[config.mk]
export PLATFORM = ihp-sg13g2
export DESIGN_NAME = decoder_fec
export DESIGN_NICKNAME = d
export VERILOG_FILES = /design/src/rtl/encoder_fec_pkg.sv /design/src/rtl/hamming_syndrome.sv /design/src/rtl/decoder_fec.sv
export SDC_FILE = /design/constraint.sdc
export NUM_CORES = 1
export LEC_CHECK = 0
export ABC_AREA = 1
export ABC_CLOCK_PERIOD_IN_PS = 4000
export BUFFER_PORTS_ARGS = -buffer_cell sg13g2_buf_4
export CAP_MARGIN = 20
export CORE_UTILIZATION = 61
export DETAILED_ROUTE_END_ITERATION = 10
export PLACE_DENSITY = 0.84
export SLEW_MARGIN = 20
export SYNTH_ARGS = -nofsm -noshare
export SYNTH_HDL_FRONTEND = slang
export SYNTH_SLANG_ARGS = --single-unit
[constraint.sdc]
create_clock -name clk -period 4 [get_ports clk]
set_input_delay 1.2 -clock clk [delete_from_list [all_inputs] [get_ports clk]]
set_output_delay 1.2 -clock clk [all_outputs]
set_load 0.01 [all_outputs]
[src/rtl/encoder_fec_pkg.sv]
// Shared types and code-word layout for the Hamming SECDED encoder/decoder pair.
// Code positions 1..12 live in bits 0..11, bit 12 is overall parity, bits 15:13 are padding.
package encoder_fec_pkg;

    localparam int DATA_WIDTH    = 8;
    localparam int HAMMING_WIDTH = 16;
    localparam int COUNT_WIDTH   = 16;
    localparam int CODE_BITS     = 13;

    typedef logic [DATA_WIDTH-1:0]    message_data_t;
    typedef logic [HAMMING_WIDTH-1:0] encoded_message_data_t;
    typedef logic [3:0]               syndrome_t;

    typedef enum logic [1:0] {
        DEC_CLEAN,
        DEC_CORRECTED,
        DEC_UNCORRECTABLE
    } decode_status_t;

    // Bit index of d0..d7 inside the code word (d0 is element 0).
    localparam logic [DATA_WIDTH-1:0][3:0] DATA_BIT_IDX = {
        4'd11, 4'd10, 4'd9, 4'd8, 4'd6, 4'd5, 4'd4, 4'd2
    };

    function automatic message_data_t extract_data(input logic [CODE_BITS-1:0] code);
        message_data_t data;
        for (int i = 0; i < DATA_WIDTH; i++) begin
            data[i] = code[DATA_BIT_IDX[i]];
        end
        return data;
    endfunction

endpackage

[src/rtl/hamming_syndrome.sv]
// Combinational syndrome and overall-parity check for one 16-bit code word.
module hamming_syndrome
    import encoder_fec_pkg::*;
(
    input  encoded_message_data_t word,
    output syndrome_t             syndrome,
    output logic                  parity
);

    logic unused_padding;
    assign unused_padding = ^word[HAMMING_WIDTH-1:CODE_BITS];

    // Syndrome is the XOR of the 1-based positions of every set bit in [11:0].
    always_comb begin
        syndrome = '0;
        for (int i = 0; i < CODE_BITS - 1; i++) begin
            if (word[i]) begin
                syndrome = syndrome ^ syndrome_t'(i + 1);
            end
        end
        parity = ^word[CODE_BITS-1:0];
    end

endmodule

[src/rtl/decoder_fec.sv]
// Two-stage valid/ready SECDED decoder: stage 1 holds word + syndrome, stage 2 holds
// corrected data and status; saturating counters track corrected/uncorrectable words.
module decoder_fec
    import encoder_fec_pkg::*;
(
    input  logic                   clk,
    input  logic                   rst_n,
    input  logic                   in_valid,
    output logic                   in_ready,
    input  encoded_message_data_t  in_data,
    output logic                   out_valid,
    input  logic                   out_ready,
    output message_data_t          out_data,
    output logic                   out_corrected,
    output logic                   out_uncorrectable,
    input  logic                   clear_counters,
    output logic [COUNT_WIDTH-1:0] corrected_count,
    output logic [COUNT_WIDTH-1:0] uncorrectable_count
);

    syndrome_t in_syndrome;
    logic      in_parity;

    hamming_syndrome u_syndrome (
        .word     (in_data),
        .syndrome (in_syndrome),
        .parity   (in_parity)
    );

    logic                 s1_valid;
    logic [CODE_BITS-1:0] s1_code;
    syndrome_t            s1_syndrome;
    logic                 s1_parity;

    logic                 s2_valid;
    message_data_t        s2_data;
    decode_status_t       s2_status;

    logic                 s1_load;
    logic                 s2_load;

    // A stage may load when it is empty or the stage after it is moving.
    assign s2_load  = !s2_valid || out_ready;
    assign s1_load  = !s1_valid || s2_load;
    assign in_ready = s1_load;

    logic [CODE_BITS-1:0] fixed_code;
    decode_status_t       s1_status;

    always_comb begin
        fixed_code = s1_code;
        s1_status  = DEC_CLEAN;
        if (s1_parity) begin
            if (s1_syndrome == '0) begin
                s1_status = DEC_CORRECTED;
            end else if (s1_syndrome <= syndrome_t'(CODE_BITS - 1)) begin
                s1_status  = DEC_CORRECTED;
                fixed_code = s1_code ^ (CODE_BITS'(1) << (s1_syndrome - 4'd1));
            end else begin
                s1_status = DEC_UNCORRECTABLE;
            end
        end else if (s1_syndrome != '0) begin
            s1_status = DEC_UNCORRECTABLE;
        end
    end

    always_ff @(posedge clk or negedge rst_n) begin
        if (!rst_n) begin
            s1_valid    <= 1'b0;
            s1_code     <= '0;
            s1_syndrome <= '0;
            s1_parity   <= 1'b0;
        end else if (s1_load) begin
            s1_valid <= in_valid;
            if (in_valid) begin
                s1_code     <= in_data[CODE_BITS-1:0];
                s1_syndrome <= in_syndrome;
                s1_parity   <= in_parity;
            end
        end
    end

    // Uncorrectable words keep the raw extracted data since fixed_code is untouched.
    always_ff @(posedge clk or negedge rst_n) begin
        if (!rst_n) begin
            s2_valid  <= 1'b0;
            s2_data   <= '0;
            s2_status <= DEC_CLEAN;
        end else if (s2_load) begin
            s2_valid <= s1_valid;
            if (s1_valid) begin
                s2_data   <= extract_data(fixed_code);
                s2_status <= s1_status;
            end
        end
    end

    assign out_valid         = s2_valid;
    assign out_data          = s2_data;
    assign out_corrected     = (s2_status == DEC_CORRECTED);
    assign out_uncorrectable = (s2_status == DEC_UNCORRECTABLE);

    always_ff @(posedge clk or negedge rst_n) begin
        if (!rst_n) begin
            corrected_count     <= '0;
            uncorrectable_count <= '0;
        end else if (clear_counters) begin
            corrected_count     <= '0;
            uncorrectable_count <= '0;
        end else if (out_valid && out_ready) begin
            if (out_corrected && (corrected_count != '1)) begin
                corrected_count <= corrected_count + 1'b1;
            end
            if (out_uncorrectable && (uncorrectable_count != '1)) begin
                uncorrectable_count <= uncorrectable_count + 1'b1;
            end
        end
    end

endmodule

# --- Word-level counts from Yosys, hierarchy flattened ---
# Index checks and enable logic that the tools add are counted.
# Widths: inputs -> output; s select.
op_classes:
  n_bitwise: 12
  eq_ne: 4
  magnitude_cmp: 1
  n_shift: 1
  n_mux: 25
  mul: 0
  addsub: 3
  div_mod_pow: 0
  n_reduce_logical: 17
op_table:
  columns: ["operator", "n"]
  rows:
  - ["$mux 16", 6]
  - ["$mux 12", 3]
  - ["$add 16x1->16 const B", 2]
  - ["$ne 16x16->1 const B", 2]
  - ["$mux 4", 5]
  - ["$reduce_xor 13->1", 1]
  - ["$mux 2", 6]
  - ["$mux 3", 4]
  - ["$not 2->2", 6]
  - ["$shl 1x4->12 const A", 1]
  - ["$xor 12x12->12", 1]
  - ["$reduce_and 2->1", 4]
  - ["$not 3->3", 2]
  - ["$reduce_bool 2->1", 3]
  - ["$le 4x4->1 const B", 1]
  - ["$logic_not 4->1", 1]
  - ["$reduce_bool 4->1", 1]
  - ["$sub 4x1->4 const B", 1]
  - ["$logic_and 1x1->1", 3]
  - ["$not 1->1 const A", 3]
  - ["$eq 2x1->1 const B", 1]
  - ["$eq 2x2->1 const B", 1]
  - ["$logic_not 1->1", 2]
  - ["$logic_or 1x1->1", 2]
  - ["$mux 1", 1]
word_totals:
  reg_bits: 61
  latchBits: 0
  memories: 0
  output_inout_bits: 44
  inputBits: 21
  word_cells: 72
  mem_bits_rw: 0
  rom_bits: 0

# --- Depth between registers and ports, before layout ---
# Gate-level depths: netlist of run 1.
depth:
  ltp_word: 20
  depth_mapped: 12

# --- Hierarchy ---
# Synthesis of run 1 repeated with hierarchy kept, for this count alone.
hier_totals:
  hier_cells: 436
  area_unflattened_um2: 6061.9
modules_own_cells:
  columns: ["module", "area_per_inst_um2", "seq_area_each_um2", "n_inst", "cells_each"]
  rows:
  - ["decoder_fec", 5374.3, 2792.4, 1, 369]
  - ["hamming_syndrome", 687.7, 0.0, 1, 67]

# --- Worst setup path after synthesis of run 1 ---
# Ideal clock, no wire load.
synth_path:
  kind: "input to output"
  start: "input out_ready"
  end: "output in_ready"
  arrival_time_ns: 1.379
  setup_slack_ns: 1.421
  stages: 2
  required_ns: 2.800
  cell_sequence: "inv_1 nand3_1"
synth_between:
  elab_chain_cells: 2
synth_rtl:
  columns: ["item", "line_no", "rtl"]
  rows:
  - ["from (decl)", "decoder_fec.sv:12", "input logic out_ready,"]
  - ["$logic_or 1x1->1", "decoder_fec.sv:43", "assign s2_load = !s2_valid || out_ready;"]
  - ["$logic_or 1x1->1", "decoder_fec.sv:44", "assign s1_load = !s1_valid || s2_load;"]
  - ["to (decl)", "decoder_fec.sv:9", "output logic in_ready,"]
# No other way between the ends.

# --- Worst setup path in the final report of run 1 ---
# Same ends and word-level chain as after synthesis.

==> results of run 1 <==
## power by group through the flow
stage / clock, W / sequential, W / combinational, W
global placement: 0 / 0.000899 / 0.000225
global route: 0.000511 / 0.000903 / 0.000260
detailed placement: 0 / 0.000901 / 0.000235
floorplan: 0 / 0.000898 / 0.000131
CTS: 0.000484 / 0.000895 / 0.000236
finish: 0.000475 / 0.000894 / 0.000234
## final cells by class
cell class	instances	area, um^2
Multi-Input combinational cell	281	2624
Timing Repair Buffer	86	1067
Clock buffer	17	391.9
Sequential cell	57	2792
Fill cell	409	1970
Clock inverter	7	38.10
Inverter	51	279.4
## final timing paths
path	startpoint	end	slack, ps	cells after the start
worst max-delay path	out_ready	in_ready	1220	4
worst min-delay path	s1_code[2]$_DFFE_PN0P_	s1_code[2]$_DFFE_PN0P_	300	2
worst max register to register	corrected_count[0]$_DFFE_PN0P_	corrected_count[13]$_DFFE_PN0P_	1870	12
worst min register to register	s1_code[2]$_DFFE_PN0P_	s1_code[2]$_DFFE_PN0P_	300	2
max in group asynchronous	rst_n	corrected_count[7]$_DFFE_PN0P_	2390	3
min in group asynchronous	rst_n	uncorrectable_count[1]$_DFFE_PN0P_	1290	2
## metrics by stage
step	hold slack [ps]	std cells	area, um^2	setup slack, ps
final	301.2	499	7192	1225
after CTS	306.7	499	7192	1222
after global routing	323.6	499	7192	1182
after detailed placement	297.1	475	6762	1223
after global placement	277.8	475	6762	1229
after floorplan	272.0	400	5808	1421
## placed cells by master (no fill, tap or decap), drive strengths merged
cell	count
a21oi	19
and3	1
buf	103
dfrbpq	57
inv	58
mux2	4
nand2	82
nand2b	1
nand3	38
nand3b	1
nand4	7
nor2	45
nor2b	3
nor3	35
nor4	2
o21ai	10
xnor2	27
xor2	6
## synth_stat cells (7+ instances only)
library cell,instances
xnor2_1,27
nor2_1,45
nand4_1,7
a21oi_1,19
nor3_1,29
nand3_1,38
nand2_1,76
o21ai_1,10
inv_1,50
dfrbpq_1,57
buf_1,9
## routing by layer
metal | up-vias | track usage (%) | part of all wire (%)
Metal4 | 2 | 0.1346 | 4.0
Metal2 | 1270 | 24.76 | 57
Metal5 | - | 0 | 0.027
Metal1 | 1529 | - | -
Metal3 | 73 | 12.68 | 39
## critical path: stages
cell and delay, ps:
buf_4 60, inv_1 50, nand3_1 140, buf_4 120
## cell families (layout without fill, tap and decap cells)
family / after synthesis / in the layout
AND/OR/NAND/NOR: 215 / 215
flip-flops: 57 / 57
multiplexers: 4 / 4
AO/OA/AOI/OAI: 29 / 29
XOR/XNOR: 33 / 33
buffers and inverters: 62 / 161
## sequential cells by signal (all words and copies together), names as in the netlist
register	flops
out_data	8
corrected_count	16
s1_valid	1
out_valid	1
s1_parity	1
uncorrectable_count	16
s2_status	2
s1_code	8
s1_syndrome	4
==> metrics, run 1 <==
status=complete, but fails checks; failing checks=fanout limit; Period Utilization, post-route=69.38%; wire per inst=roughly 22 um; Metal2 WL=between 6000 and 7000 um; Syn Std Cell Area=5808 um^2; ant diodes=0; Die W=132.6 um; CP Data Arrival Time=~1600 ps; share of post-route cells with drive strength above 1=18.24%; vias per cell=between 5 and 6; Comb power frac=14.6%; worst slew pin tran=about 460 ps; Layout Utilization=just under 80%; Routed Antenna Nets=0; area leader, netlist=dfrbpq_1; final net count=515; worst skew pair latency=~330 ps; first-pass GRT wire length=17,620 um; syn avg cell area=between 10 and 15 um^2; Final Critical Period=2775 ps; Max Cap Viol=0; P per Cell Area=roughly 220 nW/um^2; switching share of power=between 20% and 30%; GRT Resource Usage Total=approximately 9.0%; clock buffer depth=2; compound-cell area share of the yosys netlist=under 10%; Core Region=about 9200 um^2; Final Wtd Congestion=0.4927; Final Power=0.001603 W; xor/xnor share of the synthesized area=8.247%; Setup Crit Path Kind=input pin to output port; Clock power frac=29.6%; Pint=~0.0013 W; Crit path required time=2800 ps; post-synth top area share=48.08%; max-fanout violation count=1; Most used DFF post-synth=dfrbpq_1; H-tree levels=4; P_sw=0.0003315 W; Cell Rows=25; I/O Buffers=61; Post CTS Setup Buffer Count=0; Clock Skew=8.789 ps; grt total ovfl=0; Routed WL=10,920 um; VDD IR-drop max=0.001920 V; Clock Sinks=57; vias in the first global route=2,786; Max transition margin=about four fifths; Pins Over Slew Limit=0; Yosys reg bits=57; post-synthesis simple-gate area fraction=31.15%; Syn Nets=421; post_cts resized=0; largest net degree at the start of global routing=17; Reg power frac=55.8%; multiplexer share of the synthesized area=1.250%; tapcell count=0; sequential fraction of the synthesis area=48.08%; Chip Height=132.6 um; static leakage=171.0 nW; clock-pin slew on the worst setup and hold paths=30 ps; Ys Warns=1; I/O pins=65; synth-to-layout area growth=23.84%; Root Buffer Master=buf_4; router iterations before antenna repair=4; CP endpoint kind=output port; cts bufs inserted=17; fmax=0.3603 GHz; Metal4 routed WL=between 400 and 500 um; Worst Setup Start Kind=input pin; largest cells by area after synthesis=dfrbpq_1 48%, nand2_1 9.5%, xnor2_1 6.7%; post-route setup TNS=0 ps; die area=17,580 um^2; Initial Util=63.39%; RSZ-0062 raised after global routing=no; CTS tree=built; largest family of logic cells by synthesized area=simple AND/OR/NAND/NOR gates; final-report setup violation count=0; post-cts hold buffer count=0; hpwl dp=8475 um; DRC viols=0; synthesized instance count=400; initial antenna violation count=0; final hold vios=0; via count=2,874; Critical Path Fanout Max=3; Min-Delay Path Class=flop to flop; drt initial violations=169; number of distinct library cells after synthesis=22; DR WL Metal3=4260 um
Power figures use the tool's default switching activity.
==> run 2, diff against run 1 <==
--- a/config.mk
+++ b/config.mk
@@ -6,12 +6,12 @@
 export NUM_CORES = 1
 export LEC_CHECK = 0
 export ABC_AREA = 1
-export ABC_CLOCK_PERIOD_IN_PS = 4000
+export ABC_CLOCK_PERIOD_IN_PS = 2320
 export BUFFER_PORTS_ARGS = -buffer_cell sg13g2_buf_4
 export CAP_MARGIN = 20
-export CORE_UTILIZATION = 61
+export CORE_UTILIZATION = 51
 export DETAILED_ROUTE_END_ITERATION = 10
-export PLACE_DENSITY = 0.84
+export PLACE_DENSITY = 0.74
 export SLEW_MARGIN = 20
 export SYNTH_ARGS = -nofsm -noshare
 export SYNTH_HDL_FRONTEND = slang
==> constraint.sdc (replaced) <==
create_clock -name clk -period 2.32 [get_ports clk]
set_input_delay 0.696 -clock clk [delete_from_list [all_inputs] [get_ports clk]]
set_output_delay 0.696 -clock clk [all_outputs]
set_load 0.01 [all_outputs]
==> metrics, run 2 (synthesis results as in run 1) <==
status=complete, but fails checks; failing checks=fanout limit; Routed Antenna Nets=0 (unchanged); Crit-path slowest cell=nand4_1; Setup Crit Path Kind=flop to flop; Post CTS Setup Buffer Count=0 (unchanged); I/O Buffers=61 (unchanged); fillers=555 (+36%); via count=2,822 (-1.8%); final net count=521 (+1.2%); largest net degree at the start of global routing=17 (unchanged); Initial Util=53.65% (-9.7 points); clock buffer depth=2 (unchanged); fmax=about 0.49 GHz; DP Cell Count=481 (+1.3%); FF-to-FF Start=corrected_count[0]$_DFFE_PN0P_; Clock Skew=6.835 ps (-1.954 ps); most frequent cells in the layout=76 x nand2_1, 62 x buf_4, 57 x inv_1, 57 x dfrbpq_1, 45 x nor2_1; Critical Path Stages=12 (+8); Period Utilization, post-route=87.71%; synth-to-layout area growth=24.62%; Root Buffer Master=buf_4; Pins Over Slew Limit=0 (unchanged); crit-path leading delay family=simple AND/OR/NAND/NOR gates; Largest regs=corrected_count x16, uncorrectable_count x16; max-fanout violation count=1 (unchanged); crit path to=corrected_count[6]$_DFFE_PN0P_; post_cts resized=0 (unchanged); Crit path required time=2530 ps (-270 ps); worst slew pin tran=247.5 ps (-214.0 ps); r2r endpoint=corrected_count[6]$_DFFE_PN0P_; Cell Rows=27 (+8.0%); DRC viols=0 (unchanged); wire per inst=20.41 um (-6.7%); Worst Setup SP=corrected_count[0]$_DFFE_PN0P_; CP endpoint kind=flop; Final Power=0.002769 W (+73%); Die W=141.7 um (+6.9%); final hold vios=0 (unchanged); static leakage=266.3 nW (+56%); sum of buffers and inverters on the critical path=2 (-1); Critical Path Fanout Max=8 (+5); Min-Delay Path Class=flop to flop; Layout Utilization=66.85% (-12 points); die area=20,080 um^2 (+14%); drt initial violations=205 (+21%); cts bufs inserted=17 (unchanged); CP Data Arrival Time=2250 ps (+670 ps); FF-to-FF path depth=12 (unchanged); P per Cell Area=382.6 nW/um^2 (+72%); Worst Setup Start Kind=flop; post-cts hold buffer count=0 (unchanged); Max transition margin=90.13% (+8.5 points); VDD IR-drop max=0.009537 V (+400%); most common cell after layout, fill and taps aside=nand2_1; dpl ws=296.3 ps (-926.6 ps); router iterations before antenna repair=4 (unchanged); CTS tree=built; first-pass GRT wire length=17,100 um (-2.9%); final std cells w/o fill=505 (+1.2%); worst-path cell chain=nand2_2 -> nor3_2 -> nand4_1 -> nor3_2 -> nand4_1 -> nor3_2 -> nand3_1 -> nand2_2 -> buf_1 -> inv_2 -> nand2_1 -> nand2_1; Max Cap Viol=0 (unchanged); hpwl dp=8123 um (-4.2%); Final Critical Period=between 2000 and 2500 ps; RSZ-0062 raised after global routing=no; grt total ovfl=0 (unchanged); GRT Resource Usage Total=7.527% (-1.5 points); tapcell count=0 (unchanged); share of post-route cells with drive strength above 1=18.22% (-0.019 points); Clock Sinks=57 (unchanged); final-report setup violation count=0 (unchanged); H-tree levels=4 (unchanged); CP max stage delay=260 ps (+120 ps); Chip Height=141.7 um (+6.9%); post-route setup TNS=0 ps (unchanged); vias in the first global route=2,801 (+0.54%); vias per cell=5.588 (-3.0%); clock-pin slew on the worst setup and hold paths=30 ps (about the same); initial antenna violation count=0 (unchanged); Core Region=10,830 um^2 (+18%); Final Wtd Congestion=0.5114 (+3.8%); Routed WL=10,310 um (-5.6%); cell mode on critical path=nor3_2; I/O pins=65 (unchanged); Worst Slack Setup Final=285.1 ps (-939.6 ps); ant diodes=0 (unchanged); worst skew pair latency=330 ps (about the same); internal reg-to-reg setup slack=290 ps (-1580 ps)
## run 2: cell count changes in the layout (fill, tap and decap cells not counted)
cell,previous run,this run
buf_2,0,1
buf_1,25,30
## run 2: tightest hold or removal path, cell delays in order, from the launching register on
cell and delay [ps]:
dfrbpq_1 180, inv_1 40, o21ai_1 40
## run 2: cell type report
cell class / count / area, um^2 / share of cell area, %
inverters: 51 / 279.4 / 3.861
clock buffers: 17 / 391.9 / 5.415
flip-flops and latches: 57 / 2792 / 38.58
repair buffers: 92 / 1112 / 15.37
multi-input cells: 281 / 2624 / 36.25
clock inverters: 7 / 38.10 / 0.5264
## run 2: worst min-delay path by stage
stage	depth (start not counted)	end	slack, ps	startpoint
3_5_place_dp	2	out_valid$_DFFE_PN0P_	290	s1_valid$_DFFE_PN0P_
4_1_cts	2	out_valid$_DFFE_PN0P_	300	s1_valid$_DFFE_PN0P_
6_report	2	out_valid$_DFFE_PN0P_	290	s1_valid$_DFFE_PN0P_
2_1_floorplan	2	out_valid$_DFFE_PN0P_	270	s1_valid$_DFFE_PN0P_
5_1_grt	2	out_valid$_DFFE_PN0P_	310	s1_valid$_DFFE_PN0P_
3_3_place_gp	2	out_valid$_DFFE_PN0P_	280	s1_valid$_DFFE_PN0P_
## run 2: routing by layer
metal	wire length, um	global-route usage, %	vias up
Metal3	4217	10.83	53
Metal5	0	0	-
Metal1	-	-	1547
Metal2	5884	20.39	1222
Metal4	205	0	0
## run 2: per-stage QoR
step	hold WS, ps	instance area [um^2]
2_1_floorplan	272.0	5808
3_3_place_gp	280.5	6808
3_5_place_dp	288.1	6808
4_1_cts	296.9	7238
5_1_grt	311.5	7238
6_report	292.0	7238
## run 2: power breakdown
part | total (W) | internal [W] | switching [W]
logic | 0.000401 | 0.000189 | 0.000212
clock network | 0.000828 | 0.000527 | 0.000300
registers | 0.00154 | 0.00148 | 0.0000615
total | 0.00277 | 0.00220 | 0.000574
